==> config.mk <==
export PLATFORM = asap7
export DESIGN_NAME = ej32_xu_sched_flat
export DESIGN_NICKNAME = d
export VERILOG_FILES = /design/src/rtl/ej32_xu_sched_pkg.sv /design/src/rtl/ej32_xu_sched_if.sv /design/src/rtl/ej32_xu_sched_rr_arb.sv /design/src/rtl/ej32_xu_sched.sv /design/src/flat_wrapper.sv
export SDC_FILE = /design/constraint.sdc
export NUM_CORES = 2
export LEC_CHECK = 0
export BUFFER_PORTS_ARGS = -buffer_cell BUFx2_ASAP7_75t_R
export CAP_MARGIN = 10
export CORE_ASPECT_RATIO = 1.75
export CORE_MARGIN = 0.75
export CORE_UTILIZATION = 50
export CORNER = TC
export CTS_CLUSTER_DIAMETER = 15
export CTS_CLUSTER_SIZE = 8
export DETAILED_ROUTE_END_ITERATION = 7
export GPL_ROUTABILITY_DRIVEN = 0
export GPL_TIMING_DRIVEN = 0
export HOLD_SLACK_MARGIN = 2.0
export PLACE_DENSITY = 0.69
export SYNTH_ARGS = -nofsm -noshare
export SYNTH_HDL_FRONTEND = slang
export SYNTH_SLANG_ARGS = --single-unit
==> constraint.sdc <==
# times in ps, capacitances in fF
create_clock -name clk -period 3340 [get_ports clk]
set_input_delay 167 -clock clk [delete_from_list [all_inputs] [get_ports clk]]
set_output_delay 167 -clock clk [all_outputs]
set_load 1 [all_outputs]
==> src/rtl/ej32_xu_sched_pkg.sv <==
`default_nettype none
// ==========================================================================
// ej32_xu_sched_pkg : op/state encodings for the eJ32 extended arithmetic unit
// Rev 1.0
// ==========================================================================
package ej32_xu_sched_pkg;

  typedef enum logic [2:0] {
    XU_MUL  = 3'd0,
    XU_DIV  = 3'd1,
    XU_REM  = 3'd2,
    XU_SHL  = 3'd3,
    XU_SHR  = 3'd4,
    XU_USHR = 3'd5
  } xu_op_t;

  typedef enum logic [1:0] {
    IDLE = 2'd0,
    EXEC = 2'd1,
    DIV  = 2'd2,
    DONE = 2'd3
  } xu_st_t;

  // Any encoding outside xu_op_t is executed as a pass-through of TOS
  localparam logic [2:0] XU_OP_BAD = 3'd7;

  function automatic logic [2:0] jvm_to_xu_op(input logic [7:0] opc);
    case (opc)
      8'h68:   return XU_MUL;
      8'h6c:   return XU_DIV;
      8'h70:   return XU_REM;
      8'h78:   return XU_SHL;
      8'h7a:   return XU_SHR;
      8'h7c:   return XU_USHR;
      default: return XU_OP_BAD;
    endcase
  endfunction

endpackage
`default_nettype wire

==> src/rtl/ej32_xu_sched_if.sv <==
`default_nettype none
// ==========================================================================
// ej32_xu_sched_if : requester <-> scheduler request/response bundle
// Rev 1.0
// ==========================================================================
interface ej32_xu_sched_if #(
  parameter int DSZ   = 32,
  parameter int N_REQ = 2
);
  logic [N_REQ-1:0]          req;
  logic [N_REQ-1:0][2:0]     req_op;
  logic [N_REQ-1:0][DSZ-1:0] req_s;
  logic [N_REQ-1:0][DSZ-1:0] req_t;
  logic [N_REQ-1:0]          ack;
  logic                      rsp_vld;
  logic [1:0]                rsp_id;
  logic [DSZ-1:0]            rsp_t;
  logic                      rsp_err;

  modport master (
    output req, req_op, req_s, req_t,
    input  ack, rsp_vld, rsp_id, rsp_t, rsp_err
  );

  modport slave (
    input  req, req_op, req_s, req_t,
    output ack, rsp_vld, rsp_id, rsp_t, rsp_err
  );
endinterface
`default_nettype wire

==> src/rtl/ej32_xu_sched_rr_arb.sv <==
`default_nettype none
// ==========================================================================
// ej32_xu_sched_rr_arb : combinational round-robin pick, registered pointer
// Rev 1.0
// ==========================================================================
module ej32_xu_sched_rr_arb #(
  parameter int N_REQ = 2
) (
  input  logic             clk,
  input  logic             rst,
  input  logic [N_REQ-1:0] req_i,
  input  logic             adv_i,
  output logic             vld_o,
  output logic [1:0]       idx_o
);
  logic [1:0] ptr_q, ptr_d;

  // Scan from the highest offset down so the closest requester to ptr wins
  always_comb begin
    logic [1:0] cand;
    cand  = 2'd0;
    vld_o = 1'b0;
    idx_o = 2'd0;
    for (int k = N_REQ - 1; k >= 0; k--) begin
      cand = 2'((int'(ptr_q) + k) % N_REQ);
      for (int i = 0; i < N_REQ; i++) begin
        if (req_i[i] && (cand == 2'(i))) begin
          vld_o = 1'b1;
          idx_o = cand;
        end
      end
    end
  end

  always_comb begin
    ptr_d = ptr_q;
    if (adv_i) ptr_d = 2'((int'(idx_o) + 1) % N_REQ);
  end

  always_ff @(posedge clk or posedge rst) begin
    if (rst) ptr_q <= 2'd0;
    else     ptr_q <= ptr_d;
  end
endmodule
`default_nettype wire

==> src/rtl/ej32_xu_sched.sv <==
`default_nettype none
// ==========================================================================
// ej32_xu_sched : arbitrates requesters onto mul/shift (1 cycle) and a radix-2
// signed divider. Option macro XU_DIV0_TRAP_EN: t==0 div/rem -> 0 with rsp_err.
// Rev 1.0
// ==========================================================================
module ej32_xu_sched
  import ej32_xu_sched_pkg::*;
#(
  parameter int DSZ   = 32,
  parameter int N_REQ = 2
) (
  input  logic           clk,
  input  logic           rst,
  ej32_xu_sched_if.slave xu,
  output logic           xu_bsy_o
);
  localparam int c_SHW = $clog2(DSZ);
  localparam int c_CW  = $clog2(DSZ) + 1;
`ifdef XU_DIV0_TRAP_EN
  localparam bit c_TRAP_EN = 1'b1;
`else
  localparam bit c_TRAP_EN = 1'b0;
`endif

  xu_st_t           state_q, state_d;
  logic [2:0]       op_q, op_d;
  logic [DSZ-1:0]   s_q, s_d, t_q, t_d;
  logic [DSZ-1:0]   dvs_q, dvs_d, rem_q, rem_d, quo_q, quo_d, res_q, res_d;
  logic [1:0]       id_q, id_d;
  logic [c_CW-1:0]  cnt_q, cnt_d;
  logic             err_q, err_d, vld_q, vld_d, bsy_q, bsy_d;
  logic [N_REQ-1:0] ack_q, ack_d;

  logic             w_arb_vld, w_acc, w_sel_div, w_op_div;
  logic [1:0]       w_idx;
  logic [2:0]       w_sel_op;
  logic [DSZ-1:0]   w_sel_s, w_sel_t, w_abs_s, w_abs_t, w_alu, w_q, w_r;
  logic [DSZ:0]     w_tmp, w_diff;
  logic [c_SHW-1:0] w_sh;

  assign w_acc = (state_q == IDLE) && w_arb_vld;

  ej32_xu_sched_rr_arb #(.N_REQ(N_REQ)) u_arb (
    .clk   (clk),
    .rst   (rst),
    .req_i (xu.req),
    .adv_i (w_acc),
    .vld_o (w_arb_vld),
    .idx_o (w_idx)
  );

  always_comb begin
    w_sel_op = '0;
    w_sel_s  = '0;
    w_sel_t  = '0;
    for (int i = 0; i < N_REQ; i++) begin
      if (w_idx == 2'(i)) begin
        w_sel_op = xu.req_op[i];
        w_sel_s  = xu.req_s[i];
        w_sel_t  = xu.req_t[i];
      end
    end
  end

  assign w_sel_div = (w_sel_op == XU_DIV) || (w_sel_op == XU_REM);
  assign w_op_div  = (op_q == XU_DIV) || (op_q == XU_REM);
  assign w_abs_s   = w_sel_s[DSZ-1] ? -w_sel_s : w_sel_s;
  assign w_abs_t   = w_sel_t[DSZ-1] ? -w_sel_t : w_sel_t;
  assign w_sh      = t_q[c_SHW-1:0];

  // Restoring step: dividend bits shift out of quo_q while quotient bits shift in
  assign w_tmp  = {rem_q, quo_q[DSZ-1]};
  assign w_diff = w_tmp - {1'b0, dvs_q};

  always_comb begin
    w_alu = t_q;
    case (op_q)
      XU_MUL:  w_alu = s_q * t_q;
      XU_SHL:  w_alu = s_q << w_sh;
      XU_SHR:  w_alu = $signed(s_q) >>> w_sh;
      XU_USHR: w_alu = s_q >> w_sh;
      XU_DIV,
      XU_REM:  w_alu = '0;
      default: ;
    endcase
  end

  // Java semantics: quotient truncates toward zero, remainder follows dividend
  always_comb begin
    w_q = (s_q[DSZ-1] ^ t_q[DSZ-1]) ? -quo_q : quo_q;
    w_r = s_q[DSZ-1] ? -rem_q : rem_q;
    if (dvs_q == '0) begin
      w_q = '1;
      w_r = s_q;
    end
  end

  always_comb begin
    state_d = state_q;
    op_d    = op_q;
    s_d     = s_q;
    t_d     = t_q;
    id_d    = id_q;
    dvs_d   = dvs_q;
    rem_d   = rem_q;
    quo_d   = quo_q;
    cnt_d   = cnt_q;
    res_d   = res_q;
    err_d   = err_q;
    ack_d   = '0;
    vld_d   = 1'b0;
    bsy_d   = bsy_q & ~vld_q;
    case (state_q)
      IDLE: begin
        if (w_arb_vld) begin
          for (int i = 0; i < N_REQ; i++) ack_d[i] = (w_idx == 2'(i));
          op_d  = w_sel_op;
          s_d   = w_sel_s;
          t_d   = w_sel_t;
          id_d  = w_idx;
          quo_d = w_abs_s;
          dvs_d = w_abs_t;
          rem_d = '0;
          cnt_d = '0;
          bsy_d = 1'b1;
          if (w_sel_div && !(c_TRAP_EN && (w_sel_t == '0))) state_d = DIV;
          else                                             state_d = EXEC;
        end
      end
      EXEC: begin
        res_d   = w_alu;
        err_d   = c_TRAP_EN & w_op_div;
        state_d = DONE;
      end
      DIV: begin
        if (cnt_q == c_CW'(DSZ)) begin
          res_d   = (op_q == XU_DIV) ? w_q : w_r;
          err_d   = 1'b0;
          state_d = DONE;
        end else begin
          cnt_d = cnt_q + c_CW'(1);
          if (!w_diff[DSZ]) begin
            rem_d = w_diff[DSZ-1:0];
            quo_d = {quo_q[DSZ-2:0], 1'b1};
          end else begin
            rem_d = w_tmp[DSZ-1:0];
            quo_d = {quo_q[DSZ-2:0], 1'b0};
          end
        end
      end
      DONE: begin
        vld_d   = 1'b1;
        state_d = IDLE;
      end
      default: state_d = IDLE;
    endcase
  end

  always_ff @(posedge clk or posedge rst) begin
    if (rst) begin
      state_q <= IDLE;
      op_q    <= '0;
      s_q     <= '0;
      t_q     <= '0;
      id_q    <= '0;
      dvs_q   <= '0;
      rem_q   <= '0;
      quo_q   <= '0;
      cnt_q   <= '0;
      res_q   <= '0;
      err_q   <= 1'b0;
      ack_q   <= '0;
      vld_q   <= 1'b0;
      bsy_q   <= 1'b0;
    end else begin
      state_q <= state_d;
      op_q    <= op_d;
      s_q     <= s_d;
      t_q     <= t_d;
      id_q    <= id_d;
      dvs_q   <= dvs_d;
      rem_q   <= rem_d;
      quo_q   <= quo_d;
      cnt_q   <= cnt_d;
      res_q   <= res_d;
      err_q   <= err_d;
      ack_q   <= ack_d;
      vld_q   <= vld_d;
      bsy_q   <= bsy_d;
    end
  end

  assign xu.ack     = ack_q;
  assign xu.rsp_vld = vld_q;
  assign xu.rsp_id  = id_q;
  assign xu.rsp_t   = res_q;
  assign xu.rsp_err = err_q;
  assign xu_bsy_o   = bsy_q;

  // A pending request must stay up until its ack is seen
  for (genvar i = 0; i < N_REQ; i++) begin : g_req_hold
    a_req_hold: assert property (@(posedge clk) disable iff (rst)
      ($past(xu.req[i]) && !$past(xu.ack[i]) && !xu.ack[i]) |-> xu.req[i]);
  end
endmodule
`default_nettype wire
==> src/flat_wrapper.sv <==
// flat-port wrapper written by rule: the top's interface ports become plain ports
module ej32_xu_sched_flat import ej32_xu_sched_pkg::*;
#(
  parameter int DSZ   = 32,
  parameter int N_REQ = 2
)
  (clk, rst, xu_bsy_o, xu_req, xu_req_op, xu_req_s, xu_req_t, xu_ack, xu_rsp_vld, xu_rsp_id, xu_rsp_t, xu_rsp_err);
  ej32_xu_sched_if #(.DSZ(DSZ), .N_REQ(N_REQ)) xu_i ();
  input  logic clk;
  input  logic rst;
  output logic xu_bsy_o;
  input wire logic [$bits(xu_i.req)-1:0] xu_req;
  input wire logic [$bits(xu_i.req_op)-1:0] xu_req_op;
  input wire logic [$bits(xu_i.req_s)-1:0] xu_req_s;
  input wire logic [$bits(xu_i.req_t)-1:0] xu_req_t;
  output wire logic [$bits(xu_i.ack)-1:0] xu_ack;
  output wire logic [$bits(xu_i.rsp_vld)-1:0] xu_rsp_vld;
  output wire logic [$bits(xu_i.rsp_id)-1:0] xu_rsp_id;
  output wire logic [$bits(xu_i.rsp_t)-1:0] xu_rsp_t;
  output wire logic [$bits(xu_i.rsp_err)-1:0] xu_rsp_err;
  assign xu_i.req = xu_req;
  assign xu_i.req_op = xu_req_op;
  assign xu_i.req_s = xu_req_s;
  assign xu_i.req_t = xu_req_t;
  assign xu_ack = xu_i.ack;
  assign xu_rsp_vld = xu_i.rsp_vld;
  assign xu_rsp_id = xu_i.rsp_id;
  assign xu_rsp_t = xu_i.rsp_t;
  assign xu_rsp_err = xu_i.rsp_err;
  ej32_xu_sched #(.DSZ(DSZ), .N_REQ(N_REQ)) u_core (.clk(clk), .rst(rst), .xu(xu_i), .xu_bsy_o(xu_bsy_o));
endmodule
After elaboration in Yosys (flattened, before gate mapping):

Index checks and enable logic that the tools add are counted.
Widths: inputs -> output; s select.

* shift operators: 3
* add/sub/neg operators: 8
* bitwise operators: 4
* reduce and logical (&&, ||, !) cells: 19
* equality and inequality tests: 16
* $mul: 1
* muxes and demuxes: 46

Operator list (number)
* $mux 32: 17
* $pmux 32 s2: 3
* $pmux 32 s5: 1
* $neg 32->32: 4
* $sub 33x32->33: 1
* $logic_not 32->1: 1
* $mul 32x32->32: 1
* $shl 32x5->32: 1
* $shr 32x5->32: 1
* $sshr 32x5->32: 1
* $mux 2: 9
* $mux 6: 2
* $pmux 6 s2: 1
* $eq 3x2->1 const B: 3
* $mux 1: 9
* $logic_not 2->1: 4
* $pmux 2 s4: 1
* $add 6x1->6 const B: 1
* $eq 2x1->1 const B: 3
* $eq 3x1->1 const B: 2
* $eq 3x3->1 const B: 2
* $eq 6x6->1 const B: 1
* $mux 3: 2
* $reduce_and 2->1: 3
* other kinds (15): 23

* logic and storage cells: 112
* register bits after elaboration: 211

Logic depth before layout (Yosys ltp):

* depth in word-level cells: 16
* gate-level depth with buffers: 33
* mapped depth without buffers: 28

Hierarchy:

A second synthesis with hierarchy kept.

* cells, all modules: 4773
* area, all modules: 537.929 um^2

Modules (own cells, without submodules)
* ej32_xu_sched: times used 1, area each 536.690 um^2, cells each 4762
* ej32_xu_sched_rr_arb: times used 1, area each 1.239 um^2, cells each 11

Worst setup path before layout:

OpenSTA, ideal clock, no wires.

* path type: reg-to-reg
* start point: register u_core.t_q[4]
* end point: register u_core.res_q[31], in the netlist u_core.xu.rsp_t[31]
* slack: 2133.3 ps
* buffers on the path: 6
* data arrival time: 1179.2 ps
* cell stages (with the launch flop): 32
* path through: DFFASRHQNx1 -> BUFx2 -> BUFx2 -> BUFx2 -> BUFx2 -> BUFx2 -> BUFx2 -> NOR2x1 -> FAx1 -> INVx1 -> FAx1 -> FAx1 -> FAx1 -> XOR2x2 -> AND3x1 -> NOR2x1 -> FAx1 -> INVx1 -> FAx1 -> OR2x2 -> AND2x2 -> OA222x2 -> OA21x2 -> OA21x2 -> OR4x1 -> AO31x2 -> AO22x1 -> OR4x1 -> AO22x1 -> XNOR2x2 -> OA211x2 -> OAI22x1

* cells in the longest elaborated chain, start to end: 3
* elaborated cells on any way between the ends: 6
* those cells by class: mul: 1; shift: 3; mux: 2

RTL lines
* start, declared: line ej32_xu_sched.sv:28 `logic [DSZ-1:0] s_q, s_d, t_q, t_d;`
* start signal, assigned: line ej32_xu_sched.sv:180 `t_q <= t_d;`
* $mul 32x32->32 (tied with other cells): line ej32_xu_sched.sv:79 `XU_MUL: w_alu = s_q * t_q;`
* $pmux 32 s5 (*): line ej32_xu_sched.sv:78 `case (op_q)`
* $pmux 32 s2 (*): line ej32_xu_sched.sv:114 `case (state_q)`
* end signal, assigned: line ej32_xu_sched.sv:186 `res_q <= res_d;`
* end, declared: line ej32_xu_sched.sv:29 `logic [DSZ-1:0] dvs_q, dvs_d, rem_q, rem_d, quo_q, quo_d, res_q, res_d;`

Mark *: on every way between the ends. The rest lies on a longest branch, timed or not.
A chain may end at the register's enable or synchronous reset.

Worst setup path in the final report:

* start point: register u_core.t_q[3]
* end point: register u_core.res_q[30], in the netlist u_core.xu.rsp_t[30]

The elaborated chain is that of the path after synthesis.

==> results.md <==
- Final nets: 5520
- Final hold viol count: 0
- Worst r2r src: u_core.t_q[3]
- Remaining Overflow, GRT: 0
- Synth top area share: 15.7%
- Post-CTS setup buffers: 0
- Cell with the largest stage delay on the worst path: FAx1
- Post-Synthesis Cells: 4563
- CTS buffer count: 30
- Hold endpoint: u_core.xu.rsp_t[11]
- Commonest non-fill, non-tap cell in the layout: INVx1
- Crit path top cell by count: FAx1
- DR vias: 43200
- Largest net degree at the start of global routing: 54
- Fmax achieved: 677 MHz
- Crit end category: flip-flop
- Largest family of logic cells by synthesized area: simple AND/OR/NAND/NOR gates
- CTS tree: done
- Synth Register Bits: 208
- RSZ-0062 raised after global routing: false
- Hold path cells: 1
- Clock slew at reported path FFs: 12 ps
- Compound-Gate Fraction of Synth Area: 20.1%
- Hold_sp: u_core.xu.rsp_t[11]
- Detail Placement HPWL: 15500 um
- Chip height: 44.2 um
- Adder-cell share of the synthesized area: 17.0%
- Drt wl/cell: 3.53 um
- Crit path buffers/inverters: 11
- Worst Reg-to-Reg Cells: 30
- Placed inst area: 554 sq um
- DR DRC count: 0
- Port Buffers: 174
- Hold WC Path Type: reg2reg
- Yosys top cell by area: FAx1
- Commonest non-fill, non-tap cells in the layout: 741 x INVx1, 585 x NOR2x1, 520 x BUFx2, 401 x FAx1, 318 x AO21x1
- All-layer global routing usage: 19.3%
- Setup Viol. Count Final: 0
- Startpoint types: flip-flop
- XOR/XNOR Fraction of Synth Area: 12.1%
- Slew margin rel.: 27.8%
- RR Endpoint: u_core.xu.rsp_t[30]
- Clock Tree Buf Depth: 3
- Crit path largest cell delay: 122 ps
- Via-to-Cell Ratio: 8.17
- Min cycle time layout: 1477 ps
- Core area: 1030 sq um
- Die area: 1150 sq um
- Design Area, Final: 564 sq um
- Final worst path period share: 44.2%
- Hold Buf Count CTS: 0
- DR pass1 iterations: 4
- Data required time at the worst endpoint: 3418 ps
- Worst path top cell family by delay: adder cells
- Crit path kind: reg2reg
- Area grow syn2layout: 8.20%
- ANT nets after route: 0
- Starting Density: 50.5%
- Simple-Gate Fraction of Synth Area: 24.6%
- Unique masters post-synth: 38
- TNS Setup: 0 ps
- First-pass GRT wire length: 25700 um
- Hold_ws: 57.7 ps
- Syn. warnings: 1
- Fraction of layout cells with a size suffix above 1: 34.5%
- H-tree Lvls: 1
- Fill cells: 5879
- Width of the die: 25.9 um
- Utilization after layout: 54.6%
- R2r setup slk: 1863 ps
- Mean Syn Cell Area: 0.114 sq um
- Worst Clk Skew: 15.7 ps
- Mapped Area: 521 sq um
- Vias in the first global route: 39500
- # rows: 157
- Clock sink count: 208
- Skew-Pair Late Insertion Delay: 111 ps
- Area contributors post-synth: FAx1 16%, DFFASRHQNx1 15%, NOR2x1 9.8%
- Worst-Margin Slew: 231 ps
- Post-CTS sizing: 0
- Worst Setup SP: u_core.t_q[3]
- Num ports: 177
- Post-Route WL: 18700 um
- Sequential fraction of the synthesis area: 15.1%
- Antenna cells: 0
- Root Driver: BUFx8
- Max-slew violations: 0
- Critical path peak fanout: 10
- CP arrival: 1555 ps
- Max-cap check violation count: 0
- Outcome: finished, final reports clean
- DRT iter0 DRCs: 944
[cell usage after synthesis]
| cell type | count |
|---|---|
| FAx1 | 401 |
| TIELOx1 | 1 |
| AO31x2 | 1 |
| AO32x1 | 30 |
| XOR2x2 | 91 |
| AOI221x1 | 2 |
| NAND2x1 | 186 |
| OA21x2 | 239 |
| OR5x1 | 3 |
| XNOR2x2 | 301 |
| AND4x1 | 20 |
| NAND3x1 | 8 |
| AND2x2 | 156 |
| MAJx2 | 51 |
| AOI22x1 | 4 |
| BUFx4f | 1 |
| INVx1 | 742 |
| OR3x1 | 110 |
| AND3x1 | 168 |
| OR4x1 | 20 |
| OA222x2 | 7 |
| AND5x1 | 11 |
| AO22x1 | 38 |
| AO221x1 | 23 |
| NOR2x1 | 585 |
| AO21x1 | 318 |
| AO211x2 | 3 |
| OR2x2 | 173 |
| OA22x2 | 18 |
| BUFx2 | 346 |
| AOI211x1 | 14 |
| TIEHIx1 | 1 |
| OA211x2 | 122 |
| OAI21x1 | 49 |
| OAI22x1 | 8 |
| AOI21x1 | 100 |
| NOR3x1 | 4 |
| DFFASRHQNx1 | 208 |
[final cells by class]
cell class / count / area, sq um / area share, %
timing repair buffer: 178 / 14.4 / 2.56
multi-input combinational: 3264 / 385 / 68.2
clock inverter: 2 / 0.656 / 0.116
buffer: 347 / 25.3 / 4.49
tie: 210 / 9.19 / 1.63
inverter: 742 / 32.5 / 5.76
clock buffer: 31 / 9.36 / 1.66
sequential: 208 / 78.8 / 14.0
tap: 314 / 9.16 / 1.62
[stage by stage]
stage          setup slack [ps]  instances
6_report                   1863       5296
5_1_grt                    1827       5296
4_1_cts                    1875       5296
3_5_place_dp               1876       5263
3_3_place_gp               1877       5259
2_1_floorplan              2133       4771
[cell families (layout without fill, tap and decap cells)]
kind of cell	after synthesis	in the layout
AOI/OAI and AO/OA	976	976
xor gates and xnor gates	392	392
DFF	208	208
and+or+nand+nor	1444	1444
other	2	210
adders and majority gates	452	452
buffers and inverters	1089	1300
[how the worst max path moves through the flow]
stage / end / cells after the start / slack, ps
after floorplan: u_core.xu.rsp_t[31] / 31 / 2133
after global placement: u_core.xu.rsp_t[30] / 30 / 1877
after detailed placement: u_core.xu.rsp_t[30] / 30 / 1876
after CTS: u_core.xu.rsp_t[30] / 30 / 1875
after global routing: u_core.xu.rsp_t[31] / 31 / 1827
final: u_core.xu.rsp_t[30] / 30 / 1863
[sequential cells by signal, summed over array words and instances, names as in the netlist]
| register | count |
|---|---|
| u_core.dvs_q | 32 |
| u_core.xu.rsp_t | 32 |
| u_core.cnt_q | 6 |
| u_core.xu.ack | 2 |
| u_core.op_q | 3 |
| u_core.xu.rsp_vld | 1 |
| u_core.xu.rsp_id | 1 |
| u_core.state_q | 2 |
| u_core.s_q | 32 |
| u_core.u_arb.ptr_q | 1 |
| u_core.t_q | 31 |
| u_core.xu_bsy_o | 1 |
| u_core.quo_q | 32 |
| u_core.rem_q | 32 |
[metal layers]
metal | vias up | wire length, um | track usage, %
M1 | 14200 | - | -
M2 | 24400 | 4380 | 31.5
M3 | 3728 | 10200 | 45.0
M4 | 885 | 1950 | 3.53
M5 | 35 | 2070 | 12.7
M6 | 26 | 23 | 0.0545
M7 | - | 136 | 1.17
Power is not shown: default switching activity piles up to over one toggle a cycle in this logic, so the estimate is an artifact.
